`config.mk`:
```
export PLATFORM = asap7
export DESIGN_NAME = clock_time_gen
export DESIGN_NICKNAME = d
export VERILOG_FILES = /design/src/rtl/clock_time_gen.sv
export SDC_FILE = /design/constraint.sdc
export NUM_CORES = 1
export LEC_CHECK = 0
export BUFFER_PORTS_ARGS = -buffer_cell BUFx2_ASAP7_75t_R
export CAP_MARGIN = 40
export CELL_PAD_IN_SITES_DETAIL_PLACEMENT = 1
export CELL_PAD_IN_SITES_GLOBAL_PLACEMENT = 1
export CORE_UTILIZATION = 37
export CORNER = BC
export DETAILED_ROUTE_END_ITERATION = 10
export HOLD_SLACK_MARGIN = 2.0
export PLACE_DENSITY_LB_ADDON = 0.1
export SKIP_LAST_GASP = 1
export SLEW_MARGIN = 40
export SYNTH_ARGS = -nofsm -noshare
export SYNTH_HDL_FRONTEND = slang
export SYNTH_SLANG_ARGS = --single-unit
```
`constraint.sdc`:
```
# times in ps, capacitances in fF
create_clock -name clk -period 310 [get_ports clk]
set_input_delay 62 -clock clk [delete_from_list [all_inputs] [get_ports clk]]
set_output_delay 62 -clock clk [all_outputs]
set_load 3 [all_outputs]
```
`src/rtl/clock_time_gen.sv`:
```
// rtl/clock_time_gen.sv - BCD 24 h time-of-day source with set keys and field blink
// Drives six display digits; 4'hA is the display's blank code used for blinking.
module clock_time_gen #(
    parameter int TICK_DIV  = 50_000_000,
    parameter int BLINK_DIV = 25_000_000
) (
    input  logic       clk,
    input  logic       rst_n,
    input  logic       key_mode,
    input  logic       key_inc,
    output logic [3:0] s0,
    output logic [3:0] s1,
    output logic [3:0] m0,
    output logic [3:0] m1,
    output logic [3:0] h0,
    output logic [3:0] h1,
    output logic [1:0] mode,
    output logic       tick_1hz
);

    typedef enum logic [1:0] {
        RUN      = 2'd0,
        SET_HOUR = 2'd1,
        SET_MIN  = 2'd2,
        SET_SEC  = 2'd3
    } mode_e;

    localparam int CNT_W = $clog2(TICK_DIV);
    localparam int BLK_W = $clog2(BLINK_DIV + 1);
    localparam logic [CNT_W-1:0] CNT_MAX = CNT_W'(TICK_DIV - 1);
    localparam logic [BLK_W-1:0] BLK_MAX = BLK_W'(BLINK_DIV - 1);

    mode_e            state_q, state_d;
    logic [CNT_W-1:0] cnt_q, cnt_d;
    logic [BLK_W-1:0] blk_q, blk_d;
    logic             hidden_q, hidden_d;
    logic             tick_q, tick_d;
    logic [7:0]       sec_q, sec_d;
    logic [7:0]       min_q, min_d;
    logic [7:0]       hrs_q, hrs_d;
    logic             tick_fire;
    logic             inc_accept;

    // Packed two-digit BCD increments; wrap values keep digits in range.
    function automatic logic [7:0] inc_bcd60(input logic [7:0] v);
        if (v == 8'h59)
            return 8'h00;
        else if (v[3:0] == 4'd9)
            return {v[7:4] + 4'd1, 4'd0};
        else
            return {v[7:4], v[3:0] + 4'd1};
    endfunction

    function automatic logic [7:0] inc_bcd24(input logic [7:0] v);
        if (v == 8'h23)
            return 8'h00;
        else if (v[3:0] == 4'd9)
            return {v[7:4] + 4'd1, 4'd0};
        else
            return {v[7:4], v[3:0] + 4'd1};
    endfunction

    // A mode key always wins: it swallows a coincident tick or increment.
    assign tick_fire  = (state_q == RUN) && (cnt_q == CNT_MAX) && !key_mode;
    assign inc_accept = (state_q != RUN) && key_inc && !key_mode;

    always_ff @(posedge clk or negedge rst_n) begin
        if (!rst_n)
            state_q <= RUN;
        else
            state_q <= state_d;
    end

    always_comb begin
        state_d = state_q;
        if (key_mode) begin
            unique case (state_q)
                RUN:      state_d = SET_HOUR;
                SET_HOUR: state_d = SET_MIN;
                SET_MIN:  state_d = SET_SEC;
                SET_SEC:  state_d = RUN;
                default:  state_d = RUN;
            endcase
        end
    end

    always_comb begin
        if (state_q != RUN || key_mode || cnt_q == CNT_MAX)
            cnt_d = '0;
        else
            cnt_d = cnt_q + CNT_W'(1);
        tick_d = tick_fire;
    end

    always_comb begin
        sec_d = sec_q;
        min_d = min_q;
        hrs_d = hrs_q;
        if (tick_fire) begin
            sec_d = inc_bcd60(sec_q);
            if (sec_q == 8'h59) begin
                min_d = inc_bcd60(min_q);
                if (min_q == 8'h59)
                    hrs_d = inc_bcd24(hrs_q);
            end
        end else if (inc_accept) begin
            unique case (state_q)
                SET_HOUR: hrs_d = inc_bcd24(hrs_q);
                SET_MIN:  min_d = inc_bcd60(min_q);
                SET_SEC:  sec_d = inc_bcd60(sec_q);
                default:  ;
            endcase
        end
    end

    // Blink restarts visible on any mode change or edit so the new value is seen.
    always_comb begin
        blk_d    = blk_q;
        hidden_d = hidden_q;
        if (state_q == RUN || state_d != state_q || inc_accept) begin
            blk_d    = '0;
            hidden_d = 1'b0;
        end else if (blk_q == BLK_MAX) begin
            blk_d    = '0;
            hidden_d = ~hidden_q;
        end else begin
            blk_d = blk_q + BLK_W'(1);
        end
    end

    always_ff @(posedge clk or negedge rst_n) begin
        if (!rst_n) begin
            cnt_q    <= '0;
            blk_q    <= '0;
            hidden_q <= 1'b0;
            tick_q   <= 1'b0;
            sec_q    <= 8'h00;
            min_q    <= 8'h00;
            hrs_q    <= 8'h00;
        end else begin
            cnt_q    <= cnt_d;
            blk_q    <= blk_d;
            hidden_q <= hidden_d;
            tick_q   <= tick_d;
            sec_q    <= sec_d;
            min_q    <= min_d;
            hrs_q    <= hrs_d;
        end
    end

    always_comb begin
        mode     = state_q;
        tick_1hz = tick_q;
        h1       = hrs_q[7:4];
        h0       = hrs_q[3:0];
        m1       = min_q[7:4];
        m0       = min_q[3:0];
        s1       = sec_q[7:4];
        s0       = sec_q[3:0];
        if (hidden_q) begin
            unique case (state_q)
                SET_HOUR: begin h1 = 4'hA; h0 = 4'hA; end
                SET_MIN:  begin m1 = 4'hA; m0 = 4'hA; end
                SET_SEC:  begin s1 = 4'hA; s0 = 4'hA; end
                default:  ;
            endcase
        end
    end

endmodule

```
==> reports/qor.txt, run 1 <==
# setup viols final = 0
Worst EP arrival = 325 ps
M2 Wirelength = 521 µm
Endpoint class of the critical path = flip-flop
Area contributors post-synth = DFFASRHQNx1, AND3x1, NAND2x1
Die W = 15.04 µm
# IOs = 31
Power per cell area = 15,100 mW/mm²
CP peak stage delay = 53 ps
WL/cell = 1.854 µm
Via density = 6.545
Critical Path Start Type = flip-flop
Post-Place Cells = 621
DIE AREA = 226.2 µm²
GRT overflow = 0
Tmin final = 290.5 ps
Drt total wl = 1.181 mm
Clk Latency, worst-skew pair = 49 ps
Port buffer count = 30
Fin area = 72.86 µm²
Top sig layer = M5
Starting Density = 38.25%
Worst path cell trace = OR5x1 -> OR3x2 -> OR4x1 -> OA21x2 -> OR5x1 -> XOR2x2
Seq/Total Area, Yosys = 47.60%
VDD IR-drop max = 3549 µV
Core area = 164.5 µm²
CP max stage cell = DFFASRHQNx1
Post-CTS sizing = 0
Drt first pass iters = 3
H-tree depth = 3
Non-Filler Instances = 637
DIE HEIGHT = 15.04 µm
Clock Skew = 3.396 ps
RSZ-0062 raised after global routing = false
WL M4 = 48 µm
PnR worst setup slack = 19.50 ps
Setup TNS = 0 ps
Share of cells above drive strength 1 = 23.39%
Status = finished clean
Area grow syn2layout = 15.80%
Vias in the first global route = 3,994
Pleak = 34.07 nW
Setup bufs post-CTS = 0
CP Class = flip-flop to flip-flop
HP Class = primary input to async pin
CP bufs+invs = 0
Routed length on M3 = 583 µm
Hold buffer count at CTS = 0
Count of final max-slew check failures = 0
Fill cells = 1,046
Final hold vios = 0
Inserted Clock Buffers = 9
Layout Nets = 542
Post-DP HPWL = 861.8 µm
Layout Utilization = 44.30%
Max cap viols = 0
Clock root buffer = BUFx4
Cell taking the most area after synthesis = DFFASRHQNx1
Slew of the pin with the lowest slew margin = 122.8 ps
Cell count after synthesis = 425
Async SR Flop Fraction = 100.0%
FF+latch count, synth = 79
Unique masters post-synth = 32
Most used cell, CP = OR5x1
WHS = 33.19 ps
Worst EP required = 345 ps
Pre-CTS WS = 22.82 ps
Routed Antenna Nets = 0
Post-Syn Area = 62.91 µm²
Num rows = 47
First-pass GRT wire length = 1.946 mm
GPL Wtd Cong = 0.5631
DP Area = 70.82 µm²
Worst slew margin = 61.64%
Total power = 1.100 mW
CTS tree = built
CP delay by family, top = simple AND/OR/NAND/NOR gates
Vias = 4,169
Syn_area_per_cell = 0.1480 µm²
Final period utilization = 93.71%
Critical Path Fanout Max = 11
Ys Warns = 1
Area of the multi-input gates = 30.24 µm²
Top-area cell type share of the netlist area = 47.60%
FMAX = 3442 MHz
Number of diodes = 0
Pin count of the biggest net entering global routing = 33
Register area = 29.95 µm²
Synth Flop Type = DFFASRHQNx1
Residual DRC count = 0
Initial drt markers = 102
# clock sinks = 79
Reg clk slew, reported paths = 19 ps
Gr usage total = 6.589%
Clock Path Buffers = 2
==> worst register-to-register path, delay by kind of cell (launching register included) <==
kind	cells	stage delay, ps
AND/OR/NAND/NOR	4	159
flip-flops	1	53
AO/OA/AOI/OAI	1	40
XOR/XNOR	1	26
==> power breakdown <==
| part | internal (mW) | total, mW | switching, mW | leakage (nW) |
|---|---|---|---|---|
| sequential | 0.331 | 0.397 | 0.0661 | 8.36 |
| combinational | 0.182 | 0.408 | 0.226 | 24.0 |
| clock | 0.154 | 0.295 | 0.140 | 1.70 |
==> area by class of cell <==
cell class	count	share of cell area, %
tie cells	79	4.743
clock buffers	13	2.461
clock inverters	3	0.3402
flip-flops and latches	79	41.10
multi-input cells	297	41.50
inverters	34	2.041
repair buffers	38	4.042
well taps	94	3.762
==> registers in the layout, summed over array words and instances, names as in the netlist <==
register  cells
blk_q        25
cnt_q        26
hidden_q      1
hrs_q         8
min_q         8
mode          2
sec_q         8
tick_1hz      1
==> synthesized netlist by cell type, types with 2 or more instances <==
| cell | n |
|---|---|
| NOR2x1 | 11 |
| AND4x1 | 3 |
| OR4x1 | 25 |
| BUFx2 | 10 |
| BUFx3 | 2 |
| BUFx6f | 2 |
| AOI21x1 | 2 |
| XOR2x2 | 14 |
| AND3x1 | 52 |
| OA21x2 | 10 |
| NAND2x1 | 48 |
| XNOR2x1 | 2 |
| INVx1 | 34 |
| OAI21x1 | 14 |
| OR5x1 | 14 |
| XNOR2x2 | 9 |
| OR3x1 | 33 |
| AO21x1 | 7 |
| OR2x2 | 17 |
| DFFASRHQNx1 | 79 |
| AND2x2 | 20 |
| OAI22x1 | 3 |
| AOI211x1 | 5 |
==> cells in the final DEF (no fill, tap or decap) <==
cell	netlist	final
AND2x2	20	20
AND2x4	1	1
AND3x1	52	52
AND4x1	3	3
AO21x1	7	7
AO221x1	1	1
AO22x1	1	1
AO32x1	1	1
AOI211x1	5	5
AOI21x1	2	2
AOI22x1	1	1
BUFx12	0	3
BUFx2	10	30
BUFx3	2	7
BUFx4	0	9
BUFx6f	2	1
BUFx8	0	1
DFFASRHQNx1	79	79
INVx1	34	34
INVx3	0	1
INVx4	0	2
NAND2x1	48	48
NAND3x1	1	1
NOR2x1	11	11
OA211x2	1	1
OA21x2	10	10
OAI21x1	14	14
OAI22x1	3	3
OR2x2	17	17
OR3x1	33	33
OR3x2	1	1
OR4x1	25	25
OR5x1	14	14
TIEHIx1	1	79
XNOR2x1	2	2
XNOR2x2	9	9
XOR2x2	14	14
==> logic make-up (layout without fill, tap and decap cells) <==
kind of cell | after synthesis | after routing | share of synthesized area, %
xor gates and xnor gates | 25 | 25 | 6.419
DFF | 79 | 79 | 47.60
AOI/OAI and AO/OA | 46 | 46 | 8.691
buffers and inverters | 48 | 88 | 4.264
other | 1 | 79 | 0.06952
and+or+nand+nor | 226 | 226 | 32.95
==> routing by layer <==
layer	global-route usage (%)	up-vias
M1	-	1618
M2	15.59	2402
M3	13.01	123
M4	1.322	26
M5	2.334	0
M6	0	0
M7	0	-
==> path summary, 6_finish.rpt <==
path	cells after the start	startpoint	to	slack (ps)
setup / recovery	6	cnt_q[1]	min_q[4]	19
max in group asynchronous	2	rst_n	cnt_q[12]	219
min in group clk	3	key_inc	blk_q[1]	33
hold reg to reg	1	hrs_q[6]	hrs_q[6]	41
hold / removal	1	rst_n	min_q[2]	33
setup reg to reg	6	cnt_q[1]	min_q[4]	19
Power figures use the tool's default switching activity.
==> run 2: changes to the inputs <==
--- a/config.mk
+++ b/config.mk
@@ -14,6 +14,7 @@
 export DETAILED_ROUTE_END_ITERATION = 10
 export HOLD_SLACK_MARGIN = 2.0
 export PLACE_DENSITY_LB_ADDON = 0.1
+export RECOVER_POWER = 50
 export SKIP_LAST_GASP = 1
 export SLEW_MARGIN = 40
 export SYNTH_ARGS = -nofsm -noshare
==> reports/qor.txt, run 2 (synthesis gave the netlist of run 1 again) <==
Post-CTS sizing = 0 (unchanged)
Starting Density = 38.25% (unchanged)
Vias = 4,152 (was 4,169)
Most frequent cells in the layout = DFFASRHQNx1, TIEHIx1, AND3x1 (unchanged)
Number of diodes = 0 (unchanged)
FMAX = 3448 MHz (was 3442 MHz)
Pin count of the biggest net entering global routing = 33 (unchanged)
Status = finished clean (unchanged)
Critical Path Fanout Max = 11 (unchanged)
Num rows = 47 (unchanged)
Slew of the pin with the lowest slew margin = 120.9 ps (was 122.8 ps)
Area of the multi-input gates = 30.24 µm² (unchanged)
Routed Antenna Nets = 0 (unchanged)
HP Class = primary input to async pin (unchanged)
Clock Skew = 3.348 ps (was 3.396 ps)
Endpoint class of the critical path = flip-flop (unchanged)
Power per cell area = 15,100 mW/mm² (about the same)
# clock sinks = 79 (unchanged)
Max cap viols = 0 (unchanged)
Reg-to-Reg Start = cnt_q[1] (unchanged)
Tmin final = 290.0 ps (was 290.5 ps)
FF-to-FF path depth = 6 (unchanged)
Clock Path Buffers = 2 (unchanged)
Fill cells = 1,050 (was 1,046)
Pleak = 33.88 nW (was 34.07 nW)
Largest register by flop count = cnt_q (unchanged)
Port buffer count = 30 (unchanged)
Drt first pass iters = 3 (unchanged)
Inserted Clock Buffers = 9 (unchanged)
Biggest regs = cnt_q: 26 flops, blk_q: 25 flops (unchanged)
WL M4 = 45 µm (was 48 µm)
# setup viols final = 0 (unchanged)
DIE HEIGHT = 15.04 µm (unchanged)
M2 Wirelength = 523 µm (was 521 µm)
Critical path origin = cnt_q[1] (unchanged)
Setup bufs post-CTS = 0 (unchanged)
Area grow syn2layout = 15.62% (was 15.80%)
Share of cells above drive strength 1 = 23.39% (unchanged)
Reg-to-Reg End = min_q[4] (unchanged)
Final hold vios = 0 (unchanged)
Worst EP required = 345 ps (about the same)
Worst slew margin = 62.21% (was 61.64%)
RSZ-0062 raised after global routing = false (unchanged)
Register area = 29.95 µm² (unchanged)
Hold buffer count at CTS = 0 (unchanged)
Die W = 15.04 µm (unchanged)
Setup TNS = 0 ps (unchanged)
First-pass GRT wire length = 1.946 mm (unchanged)
Vias in the first global route = 3,994 (unchanged)
Layout Nets = 542 (unchanged)
PnR worst setup slack = 20.00 ps (was 19.50 ps)
Count of final max-slew check failures = 0 (unchanged)
H-tree depth = 3 (unchanged)
WL/cell = 1.852 µm (was 1.854 µm)
Final period utilization = 93.55% (was 93.71%)
# IOs = 31 (unchanged)
Clk Latency, worst-skew pair = 48 ps (was 49 ps)
DIE AREA = 226.2 µm² (unchanged)
Routed length on M3 = 585 µm (was 583 µm)
Pre-CTS WS = 22.82 ps (unchanged)
Initial drt markers = 103 (was 102)
Max reg flops = 26 (unchanged)
VDD IR-drop max = 3553 µV (was 3549 µV)
Reg clk slew, reported paths = 19 ps (about the same)
Core area = 164.5 µm² (unchanged)
Residual DRC count = 0 (unchanged)
Drt total wl = 1.180 mm (was 1.181 mm)
GRT overflow = 0 (unchanged)
WHS = 32.30 ps (was 33.19 ps)
Worst EP arrival = 325 ps (about the same)
CP Class = flip-flop to flip-flop (unchanged)
Gr usage total = 6.589% (unchanged)
Setup slack, reg-to-reg = 20 ps (was 19 ps)
CTS tree = built (unchanged)
Clock root buffer = BUFx4 (unchanged)
Critical Path Start Type = flip-flop (unchanged)
Post-DP HPWL = 861.8 µm (unchanged)
Via density = 6.518 (was 6.545)
GPL Wtd Cong = 0.5631 (unchanged)
run 2: changes by cell type in the layout (fill, tap and decap cells not counted):
cell    change
BUFx2       +4
BUFx3       -3
BUFx6f      -1
run 2: worst max path at each step:
stage                    end  slack (ps)  cells after the start
floorplan           hrs_q[4]          38                      7
global placement    min_q[4]          24                      6
detailed placement  min_q[4]          23                      6
CTS                 min_q[4]          19                      6
global route        min_q[4]          12                      6
finish              min_q[4]          20                      6
run 2: cell type report:
class / count / share of cell area, %
tap: 94 / 3.768
multi-input combinational: 297 / 41.57
clock buffer: 13 / 2.465
timing repair buffer: 38 / 3.889
inverter: 34 / 2.044
tie: 79 / 4.750
sequential: 79 / 41.17
clock inverter: 3 / 0.3407
run 2: critical path: stages (launching register included):
cell	delay, ps
DFFASRHQNx1	53
OR5x1	38
OR3x2	33
OR4x1	47
OA21x2	39
OR5x1	38
XOR2x2	26
run 2: power by group:
| group | switching [mW] | internal (mW) | total (mW) | leakage (nW) |
|---|---|---|---|---|
| sequential | 0.0660 | 0.331 | 0.397 | 8.36 |
| combinational | 0.226 | 0.181 | 0.407 | 23.8 |
| clock | 0.141 | 0.154 | 0.295 | 1.70 |
run 2: routing by layer:
metal	vias to the layer above	share of wire, %	global-route usage, %
M2	2400	44	15.59
M5	0	2.2	2.334
M7	-	0	0
M3	110	50	13.01
M6	0	0	0
M4	24	3.8	1.322
M1	1618	-	-
run 2: per-stage QoR:
stage                     util [%]  cell area (µm²)  instances  total power, mW
after floorplan                  -            66.32        503           0.7282
after global placement       43.06            70.82        621           0.8149
after detailed placement     43.06            70.82        621           0.8169
after CTS                    44.30            72.86        637            1.111
after global routing         44.23            72.74        637            1.144
final                        44.23            72.74        637            1.099
